--- config.mk ---
export PLATFORM = asap7
export DESIGN_NAME = proc_wb_buffer
export DESIGN_NICKNAME = d
export VERILOG_FILES = /design/src/rtl/proc_wb_buffer_pkg.sv /design/src/rtl/proc_wb_buffer_match.sv /design/src/rtl/proc_wb_buffer.sv
export SDC_FILE = /design/constraint.sdc
export NUM_CORES = 1
export LEC_CHECK = 0
export BUFFER_PORTS_ARGS = -buffer_cell BUFx2_ASAP7_75t_R
export CAP_MARGIN = 40
export CORE_UTILIZATION = 53
export CORNER = BC
export CTS_BUF_LIST = BUFx8_ASAP7_75t_R
export DETAILED_ROUTE_END_ITERATION = 16
export MAX_ROUTING_LAYER = M5
export PLACE_DENSITY = 0.82
export SYNTH_ARGS = -nofsm -noshare
export SYNTH_HDL_FRONTEND = slang
export SYNTH_HIERARCHICAL = 1
export SYNTH_MINIMUM_KEEP_SIZE = 0
export SYNTH_SLANG_ARGS = --single-unit
--- constraint.sdc ---
# times in ps, capacitances in fF
create_clock -name clk -period 170 [get_ports clk]
set_input_delay 8.5 -clock clk [delete_from_list [all_inputs] [get_ports clk]]
set_output_delay 8.5 -clock clk [all_outputs]
set_load 5 [all_outputs]
--- src/rtl/proc_wb_buffer_pkg.sv ---
// ----------------------------------------------------------------------------
// proc_wb_buffer_pkg
//  Shared types and constants for the writeback buffer.
//  - WB_* localparams : default geometry of the buffer; the entry struct is
//                       sized from them, so the top-level width parameters
//                       must keep these values.
//  - REG_ZERO         : the hard-wired zero register specifier (never stored,
//                       never matched by a lookup).
//  - wb_entry_t       : one queued result {destination register, value}.
//  - wb_count_t       : occupancy counter type for the default depth.
// ----------------------------------------------------------------------------
package proc_wb_buffer_pkg;

    localparam int WB_NUM_ENTRIES = 4;
    localparam int WB_DATA_NBITS  = 32;
    localparam int WB_ADDR_NBITS  = 5;

    localparam logic [WB_ADDR_NBITS-1:0] REG_ZERO = '0;

    typedef struct packed {
        logic [WB_ADDR_NBITS-1:0] addr;
        logic [WB_DATA_NBITS-1:0] data;
    } wb_entry_t;

    typedef logic [$clog2(WB_NUM_ENTRIES+1)-1:0] wb_count_t;

endpackage

--- src/rtl/proc_wb_buffer_match.sv ---
// ----------------------------------------------------------------------------
// proc_wb_buffer_match
//  Bypass lookup for one query port: compares the query register against
//  every valid queue slot and returns the youngest (closest to tail) match.
//  Ports:
//   entries_i  in  queue storage, indexed by physical slot
//   valid_i    in  per-slot occupancy
//   tail_i     in  next write slot; the youngest entry sits at tail_i-1
//   addr_i     in  queried register specifier (zero never hits)
//   hit_o      out a pending write to addr_i exists
//   data_o     out youngest pending value, 0 on miss
// ----------------------------------------------------------------------------
module proc_wb_buffer_match
    import proc_wb_buffer_pkg::*;
#(
    parameter int p_num_entries = WB_NUM_ENTRIES
) (
    input  wb_entry_t                          entries_i [p_num_entries],
    input  logic [p_num_entries-1:0]           valid_i,
    input  logic [$clog2(p_num_entries)-1:0]   tail_i,
    input  logic [WB_ADDR_NBITS-1:0]           addr_i,
    output logic                               hit_o,
    output logic [WB_DATA_NBITS-1:0]           data_o
);

    localparam int PTR_W = $clog2(p_num_entries);

    logic [PTR_W-1:0] slot;

    // Walk from oldest (tail - N, i.e. tail itself when full) to youngest
    // (tail - 1); a later match overwrites an earlier one, so the youngest wins.
    always_comb begin
        hit_o  = 1'b0;
        data_o = '0;
        slot   = '0;
        if (addr_i != REG_ZERO) begin
            for (int k = p_num_entries; k >= 1; k--) begin
                slot = tail_i - PTR_W'(k);
                if (valid_i[slot] && (entries_i[slot].addr == addr_i)) begin
                    hit_o  = 1'b1;
                    data_o = entries_i[slot].data;
                end
            end
        end
    end

endmodule

--- src/rtl/proc_wb_buffer.sv ---
// ----------------------------------------------------------------------------
// proc_wb_buffer
//  In-order writeback queue in front of the register file write port.
//  Results arrive over a val/rdy handshake and drain at most one per cycle
//  when the regfile port is granted.
//  Build option: define PROC_WB_BUFFER_BYPASS_EN to enable the two
//  youngest-match bypass lookup ports; otherwise they read constant 0.
//  Ports:
//   clk, reset                      clock, asynchronous active-low reset
//   enq_val/enq_rdy/enq_addr/enq_data  result input handshake
//   drain_en                        regfile write port granted this cycle
//   rf_wen/rf_waddr/rf_wdata        regfile write port (addr/data 0 when idle)
//   lookup_addr{0,1}/lookup_hit{0,1}/lookup_data{0,1}  bypass queries
//   count                           number of occupied entries
// ----------------------------------------------------------------------------
module proc_wb_buffer
    import proc_wb_buffer_pkg::*;
#(
    parameter int p_num_entries = WB_NUM_ENTRIES,
    parameter int p_data_nbits  = WB_DATA_NBITS,
    parameter int p_addr_nbits  = WB_ADDR_NBITS
) (
    input  logic                                  clk,
    input  logic                                  reset,
    input  logic                                  enq_val,
    output logic                                  enq_rdy,
    input  logic [p_addr_nbits-1:0]               enq_addr,
    input  logic [p_data_nbits-1:0]               enq_data,
    input  logic                                  drain_en,
    output logic                                  rf_wen,
    output logic [p_addr_nbits-1:0]               rf_waddr,
    output logic [p_data_nbits-1:0]               rf_wdata,
    input  logic [p_addr_nbits-1:0]               lookup_addr0,
    output logic                                  lookup_hit0,
    output logic [p_data_nbits-1:0]               lookup_data0,
    input  logic [p_addr_nbits-1:0]               lookup_addr1,
    output logic                                  lookup_hit1,
    output logic [p_data_nbits-1:0]               lookup_data1,
    output logic [$clog2(p_num_entries+1)-1:0]    count
);

    localparam int PTR_W = $clog2(p_num_entries);
    localparam int CNT_W = $clog2(p_num_entries+1);
    localparam logic [CNT_W-1:0] FULL_COUNT = CNT_W'(p_num_entries);

    wb_entry_t        entries_q [p_num_entries];
    logic [PTR_W-1:0] head_q, head_d;
    logic [PTR_W-1:0] tail_q, tail_d;
    logic [CNT_W-1:0] count_q, count_d;
    logic             drain;
    logic             enq_fire;
    logic             enq_store;
    wb_entry_t        head_entry;

    assign drain      = drain_en && (count_q != '0);
    // A slot freed by this cycle's drain can be refilled in the same cycle.
    assign enq_rdy    = (count_q != FULL_COUNT) || drain;
    assign enq_fire   = enq_val && enq_rdy;
    // Writes to the zero register complete the handshake but are dropped.
    assign enq_store  = enq_fire && (enq_addr != REG_ZERO);
    assign head_entry = entries_q[head_q];

    assign rf_wen   = drain;
    assign rf_waddr = drain ? head_entry.addr : '0;
    assign rf_wdata = drain ? head_entry.data : '0;
    assign count    = count_q;

    always_comb begin
        head_d  = head_q;
        tail_d  = tail_q;
        count_d = count_q;
        if (drain) begin
            head_d = head_q + PTR_W'(1);
        end
        if (enq_store) begin
            tail_d = tail_q + PTR_W'(1);
        end
        case ({enq_store, drain})
            2'b10:   count_d = count_q + CNT_W'(1);
            2'b01:   count_d = count_q - CNT_W'(1);
            default: count_d = count_q;
        endcase
    end

    always_ff @(posedge clk or negedge reset) begin
        if (!reset) begin
            head_q  <= '0;
            tail_q  <= '0;
            count_q <= '0;
        end else begin
            head_q  <= head_d;
            tail_q  <= tail_d;
            count_q <= count_d;
        end
    end

    // Payload storage needs no reset: slot validity is derived from
    // head/count, so stale contents are never observed.
    always_ff @(posedge clk) begin
        if (enq_store) begin
            entries_q[tail_q] <= '{addr: enq_addr, data: enq_data};
        end
    end

`ifdef PROC_WB_BUFFER_BYPASS_EN
    logic [p_num_entries-1:0]          slot_valid;
    logic [PTR_W-1:0]                  slot_off [p_num_entries];
    logic [1:0][p_addr_nbits-1:0]      query_addr;
    logic [1:0]                        query_hit;
    logic [1:0][p_data_nbits-1:0]      query_data;

    genvar gi;

    // A slot is occupied when its distance from head (mod depth) is below
    // count; when full, every distance 0..N-1 qualifies.
    for (gi = 0; gi < p_num_entries; gi++) begin : g_slot
        assign slot_off[gi]   = PTR_W'(gi) - head_q;
        assign slot_valid[gi] = (CNT_W'(slot_off[gi]) < count_q);
    end

    assign query_addr = {lookup_addr1, lookup_addr0};

    for (gi = 0; gi < 2; gi++) begin : g_port
        proc_wb_buffer_match #(
            .p_num_entries (p_num_entries)
        ) u_match (
            .entries_i (entries_q),
            .valid_i   (slot_valid),
            .tail_i    (tail_q),
            .addr_i    (query_addr[gi]),
            .hit_o     (query_hit[gi]),
            .data_o    (query_data[gi])
        );
    end

    assign lookup_hit0  = query_hit[0];
    assign lookup_data0 = query_data[0];
    assign lookup_hit1  = query_hit[1];
    assign lookup_data1 = query_data[1];
`else
    logic unused_lookup;
    assign unused_lookup = ^{lookup_addr0, lookup_addr1};

    assign lookup_hit0  = 1'b0;
    assign lookup_data0 = '0;
    assign lookup_hit1  = 1'b0;
    assign lookup_data1 = '0;
`endif

endmodule

[Word level (Yosys, flattened, before mapping)]
Memory sizes are Yosys's and may differ from the RTL's.
Index checks and enable logic that the tools add are counted.
Storage, ports and cells
  memories kept: 1
  input bits: 51
  memory bits (writable): 148
  bits in registers: 7
  output and inout port bits: 108
Memory list
  entries_q: depth 4, bits a word 37, rd ports 1, clocked after Yosys merged registers in 0, wr ports 1, RTL line proc_wb_buffer.sv:46  | wb_entry_t entries_q [p_num_entries];
Cells by class
  mux-type cells: 5
  add/sub/neg operators: 4
  reduce and logical (&&, ||, !) cells: 7
  equality and inequality tests: 3
Operator list (number)
  32-bit 2-to-1 mux: 1
  3-bit case mux with 2 select lines: 1
  5-bit 2-to-1 mux: 1
  5-bit nonzero test: 1
  2-bit by 1-bit adder with 2-bit output, second input constant: 2
  3-bit by 1-bit adder with 3-bit output, second input constant: 1
  1-bit logical AND: 3
  3-bit != test, second input constant: 1
  3-bit nonzero test: 1
  3-bit by 1-bit subtractor with 3-bit output, second input constant: 1
  2-bit by 1-bit == test with 1-bit output, second input constant: 1
  2-bit == test, second input constant: 1
  1-bit 2-to-1 mux: 2
  2-bit nonzero test: 1
  1-bit logical OR: 1

[Longest topological paths before layout]
Gate-level depths: netlist of the first run.
  depth in word-level cells: 7
  mapped depth: 7
  mapped depth without buffers: 4

[Least setup slack after synthesis of the first run]
No wires, ideal clock.
  path kind: reg2out
  from: reg count_q[2] (netlist: count[2])
  to: out rf_wdata[22]
  data required time: 161.5 ps
  stages on the path, launching flop included: 6
  data arrival time: 180.8 ps
  path slack: -19.3 ps
  cells stage by stage: DFFASRHQNx1 -> INVx1 -> OA21x2 -> BUFx2 -> BUFx2 -> OA21x2
On the way
  longest elaborated chain between the ends: 3
RTL lines
  start: declaration: RTL line proc_wb_buffer.sv:49  | logic [CNT_W-1:0] count_q, count_d;
  start signal: assignment: RTL line proc_wb_buffer.sv:93  | count_q <= count_d;
  3-bit nonzero test: RTL line proc_wb_buffer.sv:55  | assign drain = drain_en && (count_q != '0);
  1-bit logical AND: RTL line proc_wb_buffer.sv:55
  named net rf_wen: RTL line proc_wb_buffer.sv:30  | output logic rf_wen,
  32-bit 2-to-1 mux: RTL line proc_wb_buffer.sv:65  | assign rf_wdata = drain ? head_entry.data : '0;
  end: declaration: RTL line proc_wb_buffer.sv:32  | output logic [p_data_nbits-1:0] rf_wdata,
The timed path passes the listed nets, and every way through them passes these cells.

[Final worst setup path of the first run]
  from: reg head_q[0]
  to: out rf_waddr[4]
On the way
  longest elaborated chain between the ends: 2
RTL lines
  start: declaration: RTL line proc_wb_buffer.sv:47  | logic [PTR_W-1:0] head_q, head_d;
  start signal: assignment: RTL line proc_wb_buffer.sv:87  | head_q <= '0;
  start signal: assignment: RTL line proc_wb_buffer.sv:91  | head_q <= head_d;
  memory read 4 x 37 bit
  5-bit 2-to-1 mux: RTL line proc_wb_buffer.sv:64  | assign rf_waddr = drain ? head_entry.addr : '0;
  end: declaration: RTL line proc_wb_buffer.sv:31  | output logic [p_addr_nbits-1:0] rf_waddr,
No other way between the ends.

==> results of run 1 <==
metrics by stage:
step / total power, mW / setup slack [ps] / utilization [%] / hold slack, ps / TNS (ps)
after floorplan: 7.17 / -9.41 / - / -8.40 / -1254
after global placement: 7.75 / -8.38 / 57.1 / 13.6 / -699
after detailed placement: 7.80 / -10.7 / 57.1 / 13.6 / -842
after CTS: 9.42 / -46.9 / 65.3 / 0.175 / -1806
after global routing: 10.1 / -56.0 / 70.5 / -0.167 / -5799
final: 9.86 / -51.1 / 70.5 / 0.661 / -5092
layout make-up:
cell class              count  area (sq um)
clock inverters            13         0.948
well taps                 108          3.15
flip-flops and latches    155          45.8
multi-input cells         529          56.6
tie cells                  73          3.19
repair buffers            289          34.3
inverters                  82          3.65
clock buffers              19          3.32
fillers                   896          63.2
critical path, stage by stage, from the launching register on:
cell,delay (ps)
DFFASRHQNx1,44
BUFx6f,18
BUFx6f,15
BUFx6f,16
NAND2x1,7
OA211x2,26
OA21x2,19
BUFx6f,15
state kept, by name, summed over array words and instances, names as in the netlist:
name,cells
count,3
entries_q,148
head_q,2
tail_q,2
per-layer routing:
layer / track usage (%) / up-vias / share of wire, % / wire (um)
M1: - / 3416 / - / -
M2: 25.2 / 4878 / 33 / 976
M3: 21.7 / 767 / 51 / 1520
M4: 2.86 / 123 / 13 / 385
M5: 2.62 / 0 / 3.0 / 88
M6: - / 0 / 0 / 0
M7: - / - / 0 / 0
cells by family (layout without fill, tap and decap cells):
logic type,after synthesis,count (layout)
XOR/XNOR,5,5
AO/OA/AOI/OAI,416,416
AND/OR/NAND/NOR,94,108
other,2,73
buffers and inverters,222,403
flip-flops,155,155
synthesized netlist by cell type:
master / n
AND4x1: 1
OA211x2: 75
AOI22x1: 1
AND2x4: 3
DFFASRHQNx1: 7
AND2x2: 6
OR4x1: 1
BUFx4f: 1
OR5x1: 1
BUFx3: 13
BUFx2: 116
AO21x1: 61
BUFx6f: 9
NOR2x1: 3
DFFHQNx1: 148
AO21x2: 90
TIELOx1: 1
XNOR2x2: 5
BUFx12f: 1
INVx1: 82
OA21x2: 38
TIEHIx1: 1
OR2x2: 2
AO22x1: 1
NAND2x1: 77
AOI21x1: 150
power breakdown:
part / leakage (nW) / internal [mW] / total, mW / switching (mW)
Sequential: 23.8 / 2.69 / 3.28 / 0.599
Clock: 3.53 / 0.539 / 1.08 / 0.541
Combinational: 64.6 / 2.92 / 5.50 / 2.58
worst max path at each step:
stage	start	to	slack, ps	cells after the start
final	head_q[0]	rf_waddr[4]	-51	7
after global routing	head_q[0]	rf_waddr[4]	-56	7
after CTS	head_q[0]	rf_wdata[18]	-47	7
after detailed placement	count[1]	entries_q[2][14]	-11	5
after global placement	count[1]	entries_q[2][21]	-8	5
after floorplan	count[1]	entries_q[3][22]	-9	7
what timing repair did:
item,in CTS,in global routing
hold endpoints to repair,157,9
gates resized for setup,147,110
gates cloned,15,34
hold buffers,88,6
pin swaps,68,49
setup endpoints to repair,138,186
setup buffers,9,12
==> summary.md, run 1 <==
| Metric | Value |
|---|---|
| Run status | `complete, but fails checks` |
| Failing checks | `negative setup slack` |
| Critical Path AT | `213 ps` |
| Worst path required time | `162 ps` |
| Largest cells by area after synthesis | `DFFHQNx1 (38%), AOI21x1 (15%), AO21x2 (8.0%), OA211x2 (7.6%), BUFx2 (7.4%)` |
| Tot GR Track Use | `14.0%` |
| Hold crit path type | `in2reg` |
| Synthesized area per cell | `0.129 sq um` |
| DR DRC count | `0` |
| Top cell type's share of synthesized area | `37.5%` |
| Ant. Diodes | `0` |
| DRT Wirelength | `2.97 mm` |
| Post-synthesis compound-gate area fraction | `39.1%` |
| Core Footprint | `214 sq um` |
| Setup CP Type | `reg2out` |
| Most common cell after layout, fill and taps aside | `AOI21x1` |
| Worst Setup End Kind | `output port` |
| Global-route wire length before repair | `3.91 mm` |
| Vias in the first global route | `7885` |
| Max transition margin | `77.8%` |
| Setup slack after layout | `-51.1 ps` |
| Share of layout cells above drive strength 1 | `48.0%` |
| Worst-Margin Slew | `71.1 ps` |
| H-tree depth | `4` |
| Die ar. | `280 sq um` |
| Placed inst area | `122 sq um` |
| Die height | `16.7 um` |
| RSZ-0062 raised after global routing | `true` |
| Clk buf depth | `2` |
| Main combinational cell family by area after synthesis | `compound AO/OA/AOI/OAI gates` |
| Mapped Cells | `894` |
| Setup Skew | `3.08 ps` |
| Adder-Cell Fraction of Synth Area | `0%` |
| Yosys warns | `32` |
| Post-DP HPWL | `1.52 mm` |
| Total grt overflow | `0` |
| Final cell count without fillers | `1268` |
| Placer Congestion | `0.579` |
| Row Count | `54` |
| Fin nets | `1198` |
| FMAX | `4520 MHz` |
| Final period demand of the worst path | `221 ps` |
| Final Cycle Share | `130%` |
| Ports | `159` |
| Final Instance Area | `151 sq um` |
| Final setup fails | `189` |
| CTS tree | `built` |
| R2R Path End | `entries_q[0][22]` |
| Hold path endpoint | `entries_q[0][4]` |
| Hold path depth | `4` |
| Max cap viols | `0` |
| CTS buffer count | `17` |
| RR Startpoint | `count[2]` |
| Clk pin slew, worst setup/hold paths | `14 ps` |
| CP max FO | `7` |
| #FFs+latches synth | `155` |
| Root Driver | `BUFx8` |
| P_leak | `91.9 nW` |
| # port buffers | `82` |
| Max Slew Vio Count | `0` |
| Initial Util | `53.7%` |
| Post-Syn Area | `115 sq um` |
| Final Hold Viols | `0` |
| Register-to-register setup slack | `-31 ps` |
| Simple-gate share of the synthesized area | `7.36%` |
| Vias | `9184` |
| Largest net degree at the start of global routing | `47` |
| Reg2Reg Depth | `9` |
| CTS sink cnt | `155` |
| Die width | `16.7 um` |
| Synth cell types | `26` |
| Post-DRT Antenna Nets | `0` |
| DR vias/cell | `7.24` |
| WL per Instance | `2.34 um` |
| Peak supply drop | `17700 uV` |
| Initial drt markers | `166` |
| Cell accounting for the most synthesized area | `DFFHQNx1` |
| Post-synthesis sequential area ratio | `39.9%` |
| Inst Count DP | `1072` |
| Hold Startpoint | `enq_data[4]` |
| Layout area overhead | `31.3%` |
| Initial DRT Pass Iterations | `4` |
| Most frequent cells in the layout | `AOI21x1 (150), DFFHQNx1 (148), BUFx2 (137)` |
| Worst Setup Start Kind | `flop` |
| Xor-xnor portion of the synthesized cell area | `0.698%` |
| Power Dens Cells | `65400 nW/um^2` |
| Worst-Skew Late Latency | `49 ps` |
Note: power is estimated with default switching activity, not from simulation.
==> inputs of run 2 (changes only) <==
Settings changed: CORE_MARGIN set to 1.2, SYNTH_HIERARCHICAL 1 to unset, SYNTH_MINIMUM_KEEP_SIZE 0 to unset.
==> summary.md, run 2 <==
| Metric | Value |
|---|---|
| Logic depth of the worst path, buffers included | `6 (-1)` |
| Failing checks | `negative setup slack` |
| Core Footprint | `209 sq um (-2.2%)` |
| Synthesized area per cell | `0.129 sq um (unchanged)` |
| Peak per-stage delay on the critical path | `46 ps (+3 ps)` |
| Post-synthesis sequential area ratio | `39.9% (unchanged)` |
| Sw frac | `36.8% (-0.89 points)` |
| Run status | `complete, but fails checks` |
| WL per Instance | `2.19 um (-6.3%)` |
| Busiest grt layer | `M2` |
| Final period demand of the worst path | `222 ps (+0.559 ps)` |
| Worst path required time | `162 ps (about the same)` |
| Setup CP Type | `reg2out` |
| DR DRC count | `0 (unchanged)` |
| Final Cycle Share | `130% (+0.33 points)` |
| Most common cell after layout, fill and taps aside | `AOI21x1` |
| Root Driver | `BUFx8` |
| DR vias/cell | `7.12 (-1.6%)` |
| CTS tree | `built` |
| Power consumption | `9.77 mW (-0.95%)` |
| Synth cell count leaders | `AOI21x1 (150), DFFHQNx1 (148), BUFx2 (116)` |
| Post-DRT Antenna Nets | `0 (unchanged)` |
| Clock power share | `10.9% (about the same)` |
| Fillers | `912 (+1.8%)` |
| Yosys warns | `1 (-97%)` |
| Worst Setup End Kind | `output port` |
| Post-Syn Area | `115 sq um (unchanged)` |
| Die height | `17.1 um (+2.4%)` |
| Max transition margin | `80.8% (+3.1 points)` |
| Sequential share of power | `33.6% (+0.3 points)` |
| CP max-delay cell | `DFFASRHQNx1` |
| Row Count | `53 (-1.9%)` |
| Async set-reset flop share out of synthesis | `4.52% (unchanged)` |
| Share of layout cells above drive strength 1 | `47.0% (-1.1 points)` |
| Switching Power | `3.60 mW (-3.3%)` |
| Worst-Margin Slew | `61.3 ps (-9.76 ps)` |
| Largest cells by area after synthesis | `DFFHQNx1 (38%), AOI21x1 (15%), AO21x2 (8.0%), OA211x2 (7.6%), BUFx2 (7.4%)` |
| Final setup fails | `190 (+0.53%)` |
| Post-DP HPWL | `1.60 mm (+5.7%)` |
| Fin nets | `1176 (-1.8%)` |
| Vias | `8855 (-3.6%)` |
| Mapped Cells | `894 (unchanged)` |
| Critical Path AT | `213 ps (about the same)` |
| GR M4 Demand/Resource | `2.58% (-0.29 points)` |
| Power Dens Cells | `65600 nW/um^2 (+0.38%)` |
| Critical Path, Cell by Cell | `BUFx6f > BUFx12f > NAND2x1 > OA211x2 > OA21x2 > BUFx3` |
| Initial DRT Pass Iterations | `4 (unchanged)` |
| M3 Resource Use GR | `23.0% (+1.3 points)` |
| Total grt overflow | `0 (unchanged)` |
| # port buffers | `82 (unchanged)` |
| Largest net degree at the start of global routing | `27 (-43%)` |
| Top cell type's share of synthesized area | `37.5% (unchanged)` |
| M2 usage | `23.8% (-1.4 points)` |
| H-tree depth | `4 (unchanged)` |
| Max reg flops | `148 (unchanged)` |
| Final Hold Viols | `0 (unchanged)` |
| Layout area overhead | `29.6%` |
| P_leak | `90.7 nW (-1.4%)` |
| Initial Util | `54.9% (+1.2 points)` |
| Synth cell types | `26 (unchanged)` |
| Worst-Skew Late Latency | `48 ps (about the same)` |
| Top-count cell post-synth | `AOI21x1` |
| Placer Congestion | `0.606 (+4.8%)` |
| Comb pwr share | `55.5% (-0.3 points)` |
| Pre-CTS WS | `-7.45 ps (+3.21 ps)` |
| Max Slew Vio Count | `0 (unchanged)` |
| CTS sink cnt | `155 (unchanged)` |
| #FFs+latches synth | `155 (unchanged)` |
| Vias in the first global route | `8111 (+2.9%)` |
| Cell accounting for the most synthesized area | `DFFHQNx1` |
| Tot GR Track Use | `14.0% (-0.052 points)` |
| DRT Wirelength | `2.73 mm (-8.1%)` |
| CTS buffer count | `17 (unchanged)` |
| Setup TNS | `-4871 ps (+222 ps)` |
| Ant. Diodes | `0 (unchanged)` |
| Clk buf depth | `2 (unchanged)` |
| RSZ-0062 raised after global routing | `true` |
| Ports | `159 (unchanged)` |
| Most frequent cells in the layout | `AOI21x1 (150), DFFHQNx1 (148), BUFx2 (133)` |
| Register with the most flip-flops | `entries_q` |
| Max cap viols | `0 (unchanged)` |
| Die ar. | `293 sq um (+4.8%)` |
| Hold crit path type | `in2reg` |
| Setup slack after layout | `-51.7 ps (-0.559 ps)` |
| FMAX | `4510 MHz (-0.25%)` |
| Reg2Reg Depth | `8 (-1)` |
| Worst Setup Start Kind | `flop` |
| Clk pin slew, worst setup/hold paths | `13 ps (about the same)` |
| CP max FO | `19 (+12)` |
| Die width | `17.1 um (+2.4%)` |
| Global-route wire length before repair | `4.11 mm (+5.1%)` |
| Int Pwr | `6.17 mW (+0.47%)` |
| Peak supply drop | `19300 uV (+8.7%)` |
| Synth Flop Type | `DFFHQNx1` |
| Setup Skew | `3.44 ps (+0.362 ps)` |
| Crit path max-delay family | `buffers and inverters` |
| Initial drt markers | `134 (-19%)` |
| Hold path depth | `4 (unchanged)` |
| Buf/Inv on CP | `3 (-1)` |
==> run 2: cell types whose count changed in the layout (fill, tap and decap cells not counted), moves of 2 or more <==
cell,before,now
BUFx6f,65,78
BUFx3,38,25
INVx2,2,5
INVx3,6,4
BUFx2,137,133
AND2x4,14,3
BUFx4f,9,3
AND2x6,4,1
INVx4,4,0
==> run 2: per-layer routing <==
layer | vias up | routed length, um
M7 | - | 0
M6 | 0 | 0
M5 | 0 | 84
M4 | 113 | 274
M3 | 602 | 1400
M2 | 4783 | 969
M1 | 3357 | -
==> run 2: final cells by class <==
cell class              count  area, sq um  share of cell area [%]
inverters                  82         3.63                    2.44
clock inverters            11        0.685                   0.460
multi-input cells         515         54.5                    36.6
clock buffers              20         3.50                    2.35
flip-flops and latches    155         45.8                    30.8
tie cells                  73         3.19                    2.14
well taps                 106         3.09                    2.08
repair buffers            281         34.5                    23.2
==> run 2: kinds of logic after synthesis <==
group	after synthesis	share of synthesized area [%]
AOI/OAI and AO/OA	416	39.1
xor gates and xnor gates	5	0.698
buffers and inverters	222	12.9
DFF	155	39.9
other	2	0.0761
and+or+nand+nor	94	7.36
==> run 2: worst paths after layout <==
path | from | to | slack (ps)
min in group asynchronous | reset | count[2] | 15
hold / removal | enq_data[19] | entries_q[3][19] | 2
hold reg to reg | entries_q[3][18] | entries_q[3][18] | 46
setup reg to reg | count[2] | entries_q[1][15] | -31
setup / recovery | head_q[1] | rf_wdata[7] | -52
max in group asynchronous | reset | tail_q[1] | 139
==> run 2: what timing repair did <==
action / CTS / global route
endpoints found under the hold margin: 157 / 3
setup buffers: 9 / 5
setup endpoints to repair: 150 / 189
cloned: 19 / 9
gates resized for setup: 170 / 94
pin swaps: 7 / 9
hold buffers: 85 / 3
==> run 2: metrics by stage <==
stage | utilization, % | cell area [sq um] | cells | hold WS (ps)
final | 71.1 | 149 | 1243 | 1.53
after global routing | 71.1 | 149 | 1243 | 0.0109
after CTS | 68.8 | 144 | 1230 | 0.0189
after detailed placement | 59.4 | 124 | 1086 | 13.4
after global placement | 59.4 | 124 | 1086 | 13.5
after floorplan | - | 119 | 965 | -8.40
==> run 2: power groups by stage <==
stage / clock network, mW / registers (mW) / logic, mW
after global routing: 1.10 / 3.33 / 5.61
after CTS: 1.06 / 3.27 / 5.16
after floorplan: 0 / 3.29 / 3.89
after global placement: 0 / 3.32 / 4.50
final: 1.06 / 3.29 / 5.42
after detailed placement: 0 / 3.33 / 4.54
==> run 2: worst register-to-register path: stages, from the launching register on <==
cell and delay (ps):
DFFASRHQNx1 43, BUFx3 16, OR2x2 16, OA211x2 29, BUFx6f 20, BUFx12f 20
BUFx12f 25, AOI21x1 9, AO21x2 14
==> inputs of run 3 (changes only) <==
Settings changed: REMOVE_ABC_BUFFERS set to 1.
==> summary.md, run 3 (same netlist as run 2, synthesis figures left out) <==
| Metric | Value |
|---|---|
| Sequential share of power | `33.9% (+0.3 points)` |
| Layout area overhead | `29.7%` |
| RR Startpoint | `count[2]` |
| H-tree depth | `4 (unchanged)` |
| Vias | `8815 (-0.45%)` |
| Sw frac | `37.2% (+0.33 points)` |
| Inst Count DP | `1099 (+1.2%)` |
| Top Metal Used | `M5` |
| Largest net degree at the start of global routing | `41 (+52%)` |
| Pre-CTS WS | `-9.62 ps (-2.18 ps)` |
| DR DRC count | `0 (unchanged)` |
| Switching Power | `3.61 mW (+0.27%)` |
| Hold Startpoint | `enq_data[23]` |
| Peak supply drop | `22200 uV (+15%)` |
| CP max FO | `40 (+21)` |
| Die width | `17.1 um (unchanged)` |
| CTS buffer count | `17 (unchanged)` |
| M4 wire len | `262 um (-4.4%)` |
| Post-DP HPWL | `1.68 mm (+4.9%)` |
| Worst-Skew Late Latency | `48 ps (about the same)` |
| DRT Wirelength | `2.70 mm (-0.88%)` |
| Run status | `complete, but fails checks` |
| Core Footprint | `209 sq um (unchanged)` |
| Crit path max-delay family | `flip-flops` |
| Final Cycle Share | `130% (-0.84 points)` |
| Worst Setup End Kind | `output port` |
| Fin nets | `1195 (+1.6%)` |
| Max reg flops | `148 (unchanged)` |
| Max Slew Vio Count | `0 (unchanged)` |
| Clk pin slew, worst setup/hold paths | `13 ps (about the same)` |
| Worst Setup SP | `head_q[1]` |
| Critical Path, Cell by Cell | `BUFx10 > NAND2x1 > OA211x2 > OA21x2 > BUFx6f` |
| Peak per-stage delay on the critical path | `52 ps (+6 ps)` |
| RSZ-0062 raised after global routing | `true` |
| Final cell count without fillers | `1262 (+1.5%)` |
| Die height | `17.1 um (unchanged)` |
| Die ar. | `293 sq um (unchanged)` |
| Post-DRT Antenna Nets | `0 (unchanged)` |
| P_leak | `89.9 nW (-0.87%)` |
| # port buffers | `82 (unchanged)` |
| Vias in the first global route | `7897 (-2.6%)` |
| Wl on M2 | `1.00 mm (+3.6%)` |
| Root Driver | `BUFx8` |
| Ports | `159 (unchanged)` |
| Worst Setup Start Kind | `flop` |
| Most common cell after layout, fill and taps aside | `AOI21x1` |
| Tot GR Track Use | `13.2% (-0.72 points)` |
| CTS sink cnt | `155 (unchanged)` |
| Final Hold Viols | `0 (unchanged)` |
| Setup slack after layout | `-50.3 ps (+1.43 ps)` |
| Worst path required time | `162 ps (about the same)` |
| Placed inst area | `126 sq um (+0.85%)` |
| Power consumption | `9.71 mW (-0.62%)` |
| Initial drt markers | `163 (+22%)` |
| Comb pwr share | `55.4% (about the same)` |
| Critical Path AT | `212 ps (about the same)` |
| Final setup fails | `189 (-0.53%)` |
| Setup CP Type | `reg2out` |
| Clock power share | `10.7% (-0.2 points)` |
| WHS | `1.13 ps (-0.401 ps)` |
| Routed wl M3 | `1.35 mm (-3.4%)` |
| Register with the most flip-flops | `entries_q` |
| DR vias/cell | `6.98 (-2.0%)` |
| Hold crit path type | `in2reg` |
| Setup Skew | `2.86 ps (-0.579 ps)` |
| WL per Instance | `2.14 um (-2.4%)` |
| Buf/Inv on CP | `2 (-1)` |
| Placer Congestion | `0.588 (-3.1%)` |
| Final period demand of the worst path | `220 ps (-1.43 ps)` |
| Int Pwr | `6.10 mW (-1.1%)` |
| Worst-Margin Slew | `64.1 ps (+2.75 ps)` |
| CTS tree | `built` |
| Global-route wire length before repair | `3.94 mm (-4.1%)` |
| Total grt overflow | `0 (unchanged)` |
| Initial DRT Pass Iterations | `4 (unchanged)` |
| Most frequent cells in the layout | `AOI21x1 (150), DFFHQNx1 (148), BUFx2 (145)` |
| Ant. Diodes | `0 (unchanged)` |
| Initial Util | `54.9% (unchanged)` |
| Failing checks | `negative setup slack` |
| Share of layout cells above drive strength 1 | `48.0% (+1.0 points)` |
| Final Instance Area | `149 sq um (+0.12%)` |
| CP max-delay cell | `DFFASRHQNx1` |
| Max transition margin | `80.0% (-0.86 points)` |
| Row Count | `53 (unchanged)` |
| FMAX | `4540 MHz (+0.65%)` |
| Clk buf depth | `2 (unchanged)` |
| Power Dens Cells | `65100 nW/um^2 (-0.74%)` |
| Max cap viols | `0 (unchanged)` |
==> run 3: cell count changes in the layout (fill, tap and decap cells not counted), moves of 2 or more <==
cell,previous run,this run
BUFx2,133,145
BUFx3,25,42
INVx1,83,81
BUFx12f,40,36
BUFx4,0,2
BUFx8,20,18
INVx4,0,3
BUFx6f,78,70
==> run 3: metrics by stage <==
| step | setup TNS (ps) | util, % |
|---|---|---|
| 6_report | -5276 | 71.2 |
| 5_1_grt | -5833 | 71.2 |
| 4_1_cts | -2117 | 67.3 |
| 3_5_place_dp | -876 | 59.9 |
| 3_3_place_gp | -851 | 59.9 |
| 2_1_floorplan | -49355 | - |
==> run 3: metal layers <==
layer,vias to the layer above,global-route usage (%)
M1,3395,-
M2,4723,23.5
M3,596,20.7
M4,101,2.44
M5,0,2.83
M6,0,-
M7,-,-
==> run 3: worst min-delay path, cell delays in order <==
cell    delay (ps)
BUFx2           10
BUFx2           12
BUFx2           15
AO21x1          15
==> run 3: power by group through the flow <==
| stage | Sequential (mW) | Clock [mW] | Combinational [mW] |
|---|---|---|---|
| finish | 3.29 | 1.04 | 5.38 |
| global route | 3.33 | 1.08 | 5.58 |
| CTS | 3.28 | 1.04 | 5.06 |
| detailed placement | 3.33 | 0 | 4.65 |
| global placement | 3.31 | 0 | 4.60 |
| floorplan | 3.42 | 0 | 3.18 |
==> run 3: repair_timing <==
item                                    CTS  global route
gates resized for setup                 121           110
hold buffers                             92             3
pin swaps                                29            26
endpoints found under the setup margin  170           189
endpoints found under the hold margin   157             3
setup buffers                             3             8
gates cloned                              8            20
==> run 3: final cells by class <==
type / count / area, sq um
inverter: 82 / 3.66
timing repair buffer: 300 / 34.8
multi-input combinational: 515 / 54.5
tie: 73 / 3.19
clock buffer: 18 / 3.15
sequential: 155 / 45.8
fill: 946 / 60.3
clock inverter: 13 / 0.948
tap: 106 / 3.09
==> run 3: final timing paths <==
| check | endpoint | slack (ps) | depth (start not counted) |
|---|---|---|---|
| max in group asynchronous | tail_q[0] | 153 | 5 |
| hold reg to reg | entries_q[3][12] | 46 | 2 |
| hold / removal | entries_q[0][23] | 1 | 4 |
| setup / recovery | rf_wdata[29] | -50 | 5 |
| min in group asynchronous | count[1] | 2 | 5 |
| setup reg to reg | entries_q[3][19] | -29 | 8 |
